`src/rtl/alu_sequencer.sv`:
```
// Sequencer that feeds an external combinational ALU, optionally chaining its
// result back into operand A, and returns the final result over a ready/valid response.
module alu_sequencer #(
  parameter int WIDTH = 16
) (
  input  logic             clk,
  input  logic             rst,
  input  logic             req_valid,
  output logic             req_ready,
  input  logic [WIDTH-1:0] req_a,
  input  logic [WIDTH-1:0] req_b,
  input  logic [3:0]       req_select,
  input  logic             req_mode,
  input  logic             req_carry,
  input  logic [3:0]       req_count,
  output logic [WIDTH-1:0] alu_in_a,
  output logic [WIDTH-1:0] alu_in_b,
  output logic [3:0]       alu_select,
  output logic             alu_mode,
  output logic             alu_carry_in,
  input  logic [WIDTH-1:0] alu_out,
  input  logic             alu_compare,
  input  logic             alu_carry_out,
  output logic             rsp_valid,
  input  logic             rsp_ready,
  output logic [WIDTH-1:0] rsp_data,
  output logic             rsp_compare,
  output logic             rsp_carry,
  output logic [15:0]      op_count
);

  typedef enum logic [1:0] {IDLE, EXEC, RESP} state_t;

  state_t     state, state_next;
  logic [3:0] remaining;
  logic       accept;
  logic       handshake;

  // NOTE: sequential state is updated with non-blocking assignments only, so every
  // register samples the pre-edge values regardless of statement order.
  always_ff @(posedge clk) begin
    if (rst) state <= IDLE;
    else     state <= state_next;
  end

  // NOTE: every output of this block gets a default first; a missed branch would
  // otherwise infer a latch.
  always_comb begin
    state_next = state;
    accept     = 1'b0;
    handshake  = 1'b0;
    unique case (state)
      IDLE: if (req_valid) begin
        accept     = 1'b1;
        state_next = EXEC;
      end
      EXEC: if (remaining == 4'd0) state_next = RESP;
      RESP: if (rsp_ready) begin
        handshake  = 1'b1;
        state_next = IDLE;
      end
      default: state_next = IDLE;
    endcase
  end

  assign req_ready = (state == IDLE);
  assign rsp_valid = (state == RESP);

  // Datapath: operands and controls are loaded once, only operand A follows the
  // ALU during a chain, and the response registers change only on the final pass.
  always_ff @(posedge clk) begin
    if (rst) begin
      alu_in_a     <= '0;
      alu_in_b     <= '0;
      alu_select   <= '0;
      alu_mode     <= 1'b0;
      alu_carry_in <= 1'b0;
      remaining    <= '0;
      rsp_data     <= '0;
      rsp_compare  <= 1'b0;
      rsp_carry    <= 1'b0;
      op_count     <= '0;
    end else begin
      if (accept) begin
        alu_in_a     <= req_a;
        alu_in_b     <= req_b;
        alu_select   <= req_select;
        alu_mode     <= req_mode;
        alu_carry_in <= req_carry;
        remaining    <= req_count;
      end
      if (state == EXEC) begin
        if (remaining != 4'd0) begin
          alu_in_a  <= alu_out;
          remaining <= remaining - 4'd1;
        end else begin
          rsp_data    <= alu_out;
          rsp_compare <= alu_compare;
          rsp_carry   <= alu_carry_out;
        end
      end
      if (handshake) op_count <= op_count + 16'd1;
    end
  end

endmodule

```
`config.mk`:
```
export PLATFORM = ihp-sg13g2
export DESIGN_NAME = alu_sequencer
export DESIGN_NICKNAME = d
export VERILOG_FILES = /design/src/rtl/alu_sequencer.sv
export SDC_FILE = /design/constraint.sdc
export NUM_CORES = 1
export LEC_CHECK = 0
export ABC_AREA = 1
export BUFFER_PORTS_ARGS = -buffer_cell sg13g2_buf_2
export CORE_UTILIZATION = 46
export CTS_BUF_LIST = sg13g2_buf_8
export CTS_CLUSTER_DIAMETER = 100
export DETAILED_ROUTE_END_ITERATION = 16
export GPL_TIMING_DRIVEN = 0
export PLACE_DENSITY = 0.84
export SLEW_MARGIN = 15
export SYNTH_ARGS = -nofsm -noshare
export SYNTH_HDL_FRONTEND = slang
export SYNTH_SLANG_ARGS = --single-unit
export TNS_END_PERCENT = 5
```
`constraint.sdc`:
```
create_clock -name clk -period 1.41 [get_ports clk]
set_input_delay 0.141 -clock clk [delete_from_list [all_inputs] [get_ports clk]]
set_output_delay 0.141 -clock clk [all_outputs]
set_load 0.01 [all_outputs]
```
### Yosys cells after proc, flatten, opt, wreduce, memory -nomap -nowiden

Index checks and enable logic that the tools add are counted.

* reduce and logical (&&, ||, !) cells: 5
* add/subtract/negate cells: 2
* mux-type cells: 14
* equal/unequal tests: 5
* bitwise logic cells: 1

Operator list (count)
* $mux W16: 3
* $add A16 B1 Y16 const B: 1
* $mux W4: 3
* $mux W2: 3
* $pmux W2 S3: 1
* $logic_not A4 Y1: 1
* $mux W1: 4
* $ne A2 B2 Y1 const B: 2
* $reduce_bool A4 Y1: 1
* $sub A4 B1 Y4 const B: 1
* $reduce_and A3 Y1: 1
* $eq A2 B1 Y1 const B: 1
* $eq A2 B2 Y1 const B: 1
* $logic_not A2 Y1: 1
* $ne A2 B1 Y1 const B: 1
* $reduce_and A2 Y1: 1
* $not A1 Y1: 1

* output and inout bits: 74
* bits of input ports: 64
* flip-flop bits (word level): 78
* word-level logic and storage cells: 38

### Longest topological paths before layout

Gate-level depths: netlist of run 1.

* depth in word-level cells: 5
* depth in mapped cells: 11
* gate-level depth less buffers: 11

### Worst setup path before layout of run 1

No wires, ideal clock.

* path type: register to register
* start: reg op_count[1]
* end: reg op_count[13]
* stages on the path, launching flop included: 10
* required time: 1.280 ns
* setup time: 0.130 ns
* setup slack: 0.070 ns
* data arrival time: 1.211 ns
* cell sequence: dfrbpq_1 -> nand3_1 -> nor2_2 -> nand4_1 -> nor3_2 -> nand4_1 -> nor2_1 -> and2_1 -> nor2_1 -> nor3_1

* cells in the longest elaborated chain, start to end: 1

Ends and longest elaborated chain
* from (decl): RTL line 29 `output logic [15:0] op_count`
* from (signal assigned): RTL line 102 `if (handshake) op_count <= op_count + 16'd1;`
* $add A16 B1 Y16: RTL line 102

No other way between the ends.
A chain may end at the register's enable or synchronous reset.

### Worst setup path in the final report of run 1

* start: reg state[0]
* end: reg op_count[13]

* cells in the longest elaborated chain, start to end: 2

Ends and longest elaborated chain
* from (decl): RTL line 34 `state_t state, state_next;`
* from (signal assigned): RTL line 43 `else state <= state_next;`
* $eq A2 B2 Y1: RTL line 52 `unique case (state)`
* $mux W1: RTL line 52

No other way between the ends.

==> results.toml, run 1 <==
[routing]
drt_iter0_drc = 194
drc = 0
vias_per_cell = 5.10
finalWirelength_um = 15700
vias = 3271
first_pass_iters = 4
wl_per_cell_um = 24.5
ant_nets = 0
route.metal3.wl_um = 6610
route.metal4.wl_um = 364
metal2_length_um = 8750

[sta]
finalMaxSlewViolations = 0
setup_violations = 2
holdWs_ps = 50.8
period_needed_ps = 1420
fin_skew_ps = 3.47
fin_ws_ps = -10.7
slew_headroom_pct = 91.8
worst_pin_slew_ps = 205
tns_ps = -18.8
fmax_ghz = 0.704
min_period_over_period_pct = 101
rsz0062_at_grt = "yes"
drv_fanout = 1
hold_violations = 0

[floorplan]
dieArea_um2 = 22900
num_rows = 30
die_y_um = 151
nWellTaps = 0
core_um2 = 13100
io-pin-count = 138
die_w_um = 151
start_util_pct = 47.5

[grt]
grt_remaining_overflow = 0
grt_pass1_wl_um = 24200
grtUsageTotal_pct = 9.45
grt_max_degree = 17
antenna_found_initial = 0
grt_pass1_vias = 3453

[cells_and_area]
final_common_cell = "buf_2"
final_nets = 705
n_antenna_cell = 0
utilization_pct = 68.1
syn2layout_area_growth_pct = 43.3
drive_above_1_share_pct = 31.2
final_cell_mix = "buf_2, tiehi, dfrbpq_1"

[critical_path]
start_kind = "register"
ff2ff_path_depth = 11
cp.required_ps = 1510
worstPathMaxFanout = 4
endpoint_kind = "register"
cp.arrival_ps = 1520
crit_type = "register to register"

[power_and_ir_drop]
ir_drop_uv = 7220
power.density_nw_per_um2 = 612
p_leak_uw = 0.311

[cts]
cts_tree = "done"
cts_max_level = 4
ctsHoldBuffers = 0
path_clk_slew_ps = 30
clock_latency_ps = 220
root_buffer = "buf_8"
numCtsBuffers = 17
cts_buffer_depth = 2
clock-sinks = 78

[synthesis]
yosysSeqAreaShare_pct = 61.3
synth-seq-cells = 78
yosys_warnings = 1
synth_xor_area_share_pct = 0
ys.flop_type = "dfrbpq_1"
synth_compound_area_share_pct = 17.2
netlist_area_um2 = 6230
syn_area_per_cell_um2 = 17.0
synth_cells = 366
synth_comb_area_leader = "compound AO/OA/AOI/OAI gates"
synth_simple_gate_area_share_pct = 13.9
synthMuxAreaShare_pct = 0
yosysUniqueCellTypes = 21

[worst_hold_path]
hold_class = "primary input to register"
min_path_cells = 2

[run]
drv_cap = 0

[placement]
io_buffers = 136
hpwl_um = 12400
gp_congestion = 0.570

[outcome]
violations = "fanout limit, setup timing"
status = "finished with violations"
==> path summary, 6_finish.rpt <==
path	endpoint	slack, ps	from
min	op_count[2]	50	rst
min reg2reg	rsp_data[9]	280	rsp_data[9]
max reg2reg	op_count[13]	-10	state[0]
max	op_count[13]	-10	state[0]
==> power breakdown <==
group / total, µW / switching (µW) / internal, µW
registers: 3310 / 63.5 / 3250
clock network: 1450 / 565 / 880
logic: 702 / 394 / 308
total: 5460 / 1020 / 4440
==> cell families (layout without fill, tap and decap cells) <==
logic type      Yosys count  count (layout)
other cells               1              78
simple gates            103             103
buf+inv                  76             274
compound gates          108             108
flops                    78              78
==> synth_stat cells (2+ instances only) <==
| cell | count | area share (%) |
|---|---|---|
| a21oi_1 | 45 | 6.6 |
| a221oi_1 | 17 | 4.0 |
| and2_1 | 2 | 0.29 |
| buf_1 | 20 | 2.3 |
| dfrbpq_1 | 78 | 61 |
| inv_1 | 54 | 4.7 |
| nand2_1 | 13 | 1.5 |
| nand2b_1 | 3 | 0.44 |
| nand3_1 | 6 | 0.87 |
| nand4_1 | 2 | 0.35 |
| nor2_1 | 37 | 4.3 |
| nor2_2 | 2 | 0.35 |
| nor2b_1 | 22 | 3.2 |
| nor3_1 | 13 | 1.9 |
| nor3_2 | 2 | 0.52 |
| o21ai_1 | 45 | 6.6 |
==> per-stage QoR <==
stage / total power [µW] / cells / area, µm² / setup WS [ps]
2_1_floorplan: 3640 / 443 / 6790 / 69.8
3_3_place_gp: 3920 / 579 / 8020 / -112
3_5_place_dp: 3980 / 601 / 8180 / -368
4_1_cts: 5470 / 641 / 8830 / -63.0
5_1_grt: 5680 / 641 / 8930 / -164
6_report: 5460 / 641 / 8930 / -10.7
==> layer usage <==
layer,vias to the layer above,GRT usage [%],share of wire (%)
Metal4,0,0,2.3
Metal1,1755,-,-
Metal3,61,14.1,42
Metal5,-,0,0
Metal2,1455,25.0,56
==> timing repair <==
action | 4_1_cts | 5_1_grt
resized for setup | 28 | 25
setup endpoints to repair | 57 | 45
hold endpoints to repair | 0 | 0
pin swaps | 8 | 10
setup buffers | 21 | 3
==> state kept, by name (all words and copies together) (netlist names), 2 cells and up <==
signal      flops
alu_in_a       16
alu_in_b       16
op_count       16
rsp_data       16
alu_select      4
remaining       4
state           2
==> cell type report <==
cell class | count | area, µm²
multi-input combinational | 211 | 1990
tie | 78 | 566
sequential | 78 | 3830
clock inverter | 2 | 10.9
inverter | 55 | 314
clock buffer | 17 | 401
fill | 674 | 4190
timing repair buffer | 179 | 1650
buffer | 21 | 169
==> critical path, cell delays in order (launching register included) <==
cell      delay, ps
dfrbpq_2        200
inv_4            30
nand3_1         110
nor2_2           90
nand4_1         150
nor3_2          110
nand4_1         120
buf_2           120
nor3_2          140
buf_1           120
buf_2            80
nor3_1           40
No activity file was read; power rests on OpenSTA's default activity.
==> inputs of run 2 (changes only) <==
- CELL_PAD_IN_SITES_DETAIL_PLACEMENT: default -> 1
- CELL_PAD_IN_SITES_GLOBAL_PLACEMENT: default -> 1
- CORE_UTILIZATION: 46 -> 36
- PLACE_DENSITY: 0.84 -> 0.85
==> run 2 against run 1 <==
  * Critical path type unchanged
  * Critical path depth grew 4
  * First-iteration DRC count is 11% lower
  * Cell count grew 1.6%
  * Sequential power hardly changed
  * Maximum frequency is 2.0% lower
  * Sequential cell count unchanged
  * Largest cell class unchanged
  * The flow still finishes with violations (fanout limit, setup timing)
  * Register-to-register slack worse by 30 ps
==> results.toml, run 2 (synthesized netlist as in run 1, its figures left out) <==
[sta]
slew_headroom_pct = 91.5
drv_fanout = 1
hold_violations = 0
fmax_ghz = 0.690
fin_skew_ps = 3.67
min_period_over_period_pct = 103
fin_ws_ps = -39.3
setup_violations = 3
period_needed_ps = 1450
finalMaxSlewViolations = 0
rsz0062_at_grt = "yes"
worst_pin_slew_ps = 213

[floorplan]
num_rows = 34
io-pin-count = 138
die_w_um = 167
nWellTaps = 0
start_util_pct = 37.0
dieArea_um2 = 27700
die_y_um = 167
core_um2 = 16800

[cells_and_area]
final_cell_mix = "buf_2, tiehi, dfrbpq_1"
postLayoutCellArea_um2 = 9100
stdcell_count = 651
drive_above_1_share_pct = 31.5
final_common_cell = "buf_2"
syn2layout_area_growth_pct = 46.1
n_antenna_cell = 0
final_nets = 715

[routing]
highest_layer = "Metal4"
vias_per_cell = 5.13
wl_per_cell_um = 26.6
vias = 3339
finalWirelength_um = 17300
ant_nets = 0
drt_iter0_drc = 173
drc = 0
first_pass_iters = 4
route.metal4.wl_um = 97
route.metal3.wl_um = 7120
metal2_length_um = 10100

[outcome]
status = "finished with violations"
violations = "fanout limit, setup timing"

[critical_path]
r2r_start = "remaining[0]"
crit_chain = "nor2_2 -> nand2_2 -> o21ai_1 -> buf_1 -> buf_2 -> buf_2 -> buf_2 -> buf_2 -> buf_2 -> buf_1 -> buf_1 -> buf_1 -> buf_2 -> o21ai_1 -> a21oi_1"
crit_type = "register to register"
worstSetupStartpoint = "remaining[0]"
crit_slowest_cell = "dfrbpq_2"
endpoint_kind = "register"
start_kind = "register"
max_stage_delay_ps = 190
cp_common_cell = "buf_2"
worstPathMaxFanout = 3
cp.required_ps = 1500
cp.arrival_ps = 1540
r2r_slack_ps = -40

[grt]
grt_pass1_wl_um = 26300
grt_remaining_overflow = 0
grtUsageTotal_pct = 8.44
grt_max_degree = 17
grt_pass1_vias = 3692
antenna_found_initial = 0

[cts]
numCtsBuffers = 17
clock_latency_ps = 230
root_buffer = "buf_8"
cts_buffer_depth = 2
clock-sinks = 78
path_clk_slew_ps = 30
cts_max_level = 4
cts_tree = "done"
ctsHoldBuffers = 0

[placement]
dpl_cell_area_um2 = 8180
gp_congestion = 0.545
io_buffers = 136
dp.cells = 601
hpwl_um = 13400

[power_and_ir_drop]
power.density_nw_per_um2 = 615
p_leak_uw = 0.470
ir_drop_uv = 7280

[worst_hold_path]
min_from = "rst"
hold_class = "primary input to register"

[run]
drv_cap = 0
-- run 2: changes by cell type in the layout (fill, tap and decap cells not counted), moves of 2 or more --
cell,before,now
buf_2,149,153
buf_4,7,4
buf_1,41,46
inv_2,5,3
buf_8,20,22
buf_16,0,2
-- run 2: worst paths after layout --
kind / to / depth (start not counted)
worst min-delay path: op_count[2] / 2
worst min register to register: rsp_data[13] / 2
worst max register to register: remaining[3] / 15
worst max-delay path: remaining[3] / 15
-- run 2: power breakdown --
part           total (µW)  internal (µW)  switching [µW]
Sequential           3320           3250            66.7
Combinational         795            372             423
Clock                1490            881             606
Total                5600           4500            1100
-- run 2: per-layer routing --
metal	GRT usage, %	vias up
Metal5	0	-
Metal4	0	0
Metal3	12.5	21
Metal2	22.5	1544
Metal1	-	1774
-- run 2: what timing repair did --
item	CTS	global route
endpoints found under the setup margin	57	52
setup buffers	30	8
hold endpoints to repair	0	0
pin swaps	6	9
resized for setup	25	37
gates cloned	0	0
-- run 2: final cells by class --
type,instances,area [µm²]
fillers,1189,7740
flip-flops and latches,78,3830
multi-input cells,211,1990
repair buffers,189,1770
tie cells,78,566
clock buffers,17,401
inverters,55,316
plain buffers,21,220
clock inverters,2,10.9
-- run 2: worst max-delay path: cells and delay by family (launching register included) --
family / cells / cell delay, ps
flops: 1 / 190
compound gates: 3 / 280
simple gates: 2 / 170
buf+inv: 10 / 660
-- run 2: stage by stage --
| stage | setup TNS (ps) | hold WS [ps] | total power [µW] | util (%) | setup slack, ps |
|---|---|---|---|---|---|
| floorplan | 0 | 271 | 3640 | - | 69.8 |
| global placement | -2300 | 276 | 3940 | 47.6 | -164 |
| detailed placement | -11560 | 280 | 4000 | 48.6 | -455 |
| CTS | -209 | 44.8 | 5540 | 52.8 | -74.2 |
| global route | -984 | 45.0 | 5830 | 54.1 | -185 |
| finish | -82.8 | 53.0 | 5600 | 54.1 | -39.3 |
==> inputs of run 3 (changes only) <==
- GPL_TIMING_DRIVEN: 0 -> 1
==> run 3 against run 2 <==
  * The flow still finishes with violations (fanout limit, setup timing)
  * Routed wire length decreased by 11%
  * Clock power barely moved
  * Sequential share of layout area increased by 2.0 points
  * Cell count fell by 4.6%
  * Clock skew shrank 0.54 ps
  * Highest routed layer unchanged
  * Largest cell class unchanged
==> results.toml, run 3 (synthesized netlist as in run 1, its figures left out) <==
[outcome]
status = "finished with violations"
violations = "fanout limit, setup timing"

[grt]
grt_max_degree = 17
antenna_found_initial = 0
grt_remaining_overflow = 0
grt_pass1_wl_um = 23900
grt_pass1_vias = 3354
grtUsageTotal_pct = 7.59

[power_and_ir_drop]
power_frac_comb_pct = 12.1
p_leak_uw = 0.490
internal-power_uw = 4420
seqPwrFrac_pct = 61.0
power.density_nw_per_um2 = 626
ir_drop_uv = 11700
p_switching_uw = 1020
p_sw_share_pct = 18.7
pwr-share-clk_pct = 26.9

[critical_path]
worstPathMaxFanout = 4
ff2ff_path_depth = 10
cp.arrival_ps = 1540
worstSetupStartpoint = "op_count[2]"
cp.required_ps = 1510
rr_endpoint = "op_count[14]"
crit_type = "register to register"
endpoint_kind = "register"
start_kind = "register"
r2r_start = "op_count[2]"
r2r_slack_ps = -40
crit_end = "op_count[14]"

[sta]
min_period_over_period_pct = 103
period_needed_ps = 1450
slew_headroom_pct = 90.2
rsz0062_at_grt = "yes"
holdWs_ps = 126
finalMaxSlewViolations = 0
hold_violations = 0
fin_ws_ps = -36.3
fmax_ghz = 0.691
fin_skew_ps = 3.13
drv_fanout = 1
setup_violations = 2
worst_pin_slew_ps = 245

[cts]
cts_tree = "done"
path_clk_slew_ps = 30
numCtsBuffers = 17
root_buffer = "buf_8"
cts_buffer_depth = 2
clock_latency_ps = 220
cts_max_level = 4
ctsHoldBuffers = 0
clock-sinks = 78

[floorplan]
start_util_pct = 37.0
die_y_um = 167
dieArea_um2 = 27700
num_rows = 34
core_um2 = 16800
die_w_um = 167
nWellTaps = 0
io-pin-count = 138

[cells_and_area]
syn2layout_area_growth_pct = 39.3
final_cell_mix = "buf_2, tiehi, dfrbpq_1"
final_common_cell = "buf_2"
final_nets = 685
fillers = 1215
n_antenna_cell = 0
postLayoutCellArea_um2 = 8680
drive_above_1_share_pct = 27.9
utilization_pct = 51.5

[routing]
wl_per_cell_um = 24.8
drt_iter0_drc = 144
vias_per_cell = 5.05
vias = 3135
metal2_length_um = 8610
ant_nets = 0
drc = 0
finalWirelength_um = 15400
route.metal4.wl_um = 241
route.metal3.wl_um = 6550
first_pass_iters = 4

[placement]
hpwl_um = 12600
gp_congestion = 0.556
dpl_cell_area_um2 = 8190
io_buffers = 137

[run]
drv_cap = 0

[worst_hold_path]
hold_class = "primary input to register"
==> run 3: cell types whose count changed in the layout (fill, tap and decap cells not counted), sizes merged <==
cell / delta
buf: -30
==> run 3: final cells by class <==
cell class | instances | area, µm² | share of cell area (%)
sequential | 78 | 3820 | 44.1
multi-input combinational | 211 | 1950 | 22.5
clock inverter | 2 | 10.9 | 0.125
timing repair buffer | 180 | 1610 | 18.6
inverter | 55 | 307 | 3.53
tie | 78 | 566 | 6.52
clock buffer | 17 | 401 | 4.62
==> run 3: through the flow <==
step | total power [µW] | setup WS, ps | setup TNS [ps] | instances
2_1_floorplan | 3640 | 69.8 | 0 | 443
3_3_place_gp | 3950 | 62.8 | 0 | 598
3_5_place_dp | 3980 | -71.7 | -124 | 598
4_1_cts | 5460 | -2.38 | -2.38 | 618
5_1_grt | 5660 | -195 | -723 | 621
6_report | 5430 | -36.3 | -55.9 | 621
==> run 3: power groups by stage <==
stage                     clock network (µW)  registers (µW)  logic [µW]
after floorplan                            0            3360         280
after global placement                     0            3330         619
after detailed placement                   0            3340         645
after CTS                               1500            3310         648
after global routing                    1590            3330         743
final                                   1460            3310         660
==> run 3: layer usage <==
layer	part of all wire, %	up-vias	track usage (%)
Metal2	56	1385	19.8
Metal3	43	38	11.5
Metal1	-	1712	-
Metal4	1.6	0	0
Metal5	0	-	0
==> run 3: repair_timing <==
item	4_1_cts	5_1_grt
cloned	0	0
endpoints found under the setup margin	9	36
pin swaps	0	3
setup buffers	1	3
resized for setup	2	9
==> run 3: critical path, cell delays in order (launching register included) <==
cell and delay, ps:
dfrbpq_1 210, nand3_1 130, nor2_2 90, nand4_1 140, nor3_2 110, nand4_1 110
buf_2 130, nor3_2 150, buf_1 110, o21ai_1 80, nor2b_1 70
==> run 3: worst min-delay path by stage <==
stage	endpoint	start	cells past startpoint	slack, ps
after floorplan	op_count[0]	rsp_ready	2	270
after global placement	alu_in_b[0]	alu_in_b[0]	2	280
after detailed placement	alu_in_b[3]	alu_in_b[3]	2	280
after CTS	alu_in_b[9]	req_b[9]	3	110
after global routing	alu_select[3]	req_select[3]	3	110
final	alu_select[3]	req_select[3]	3	130
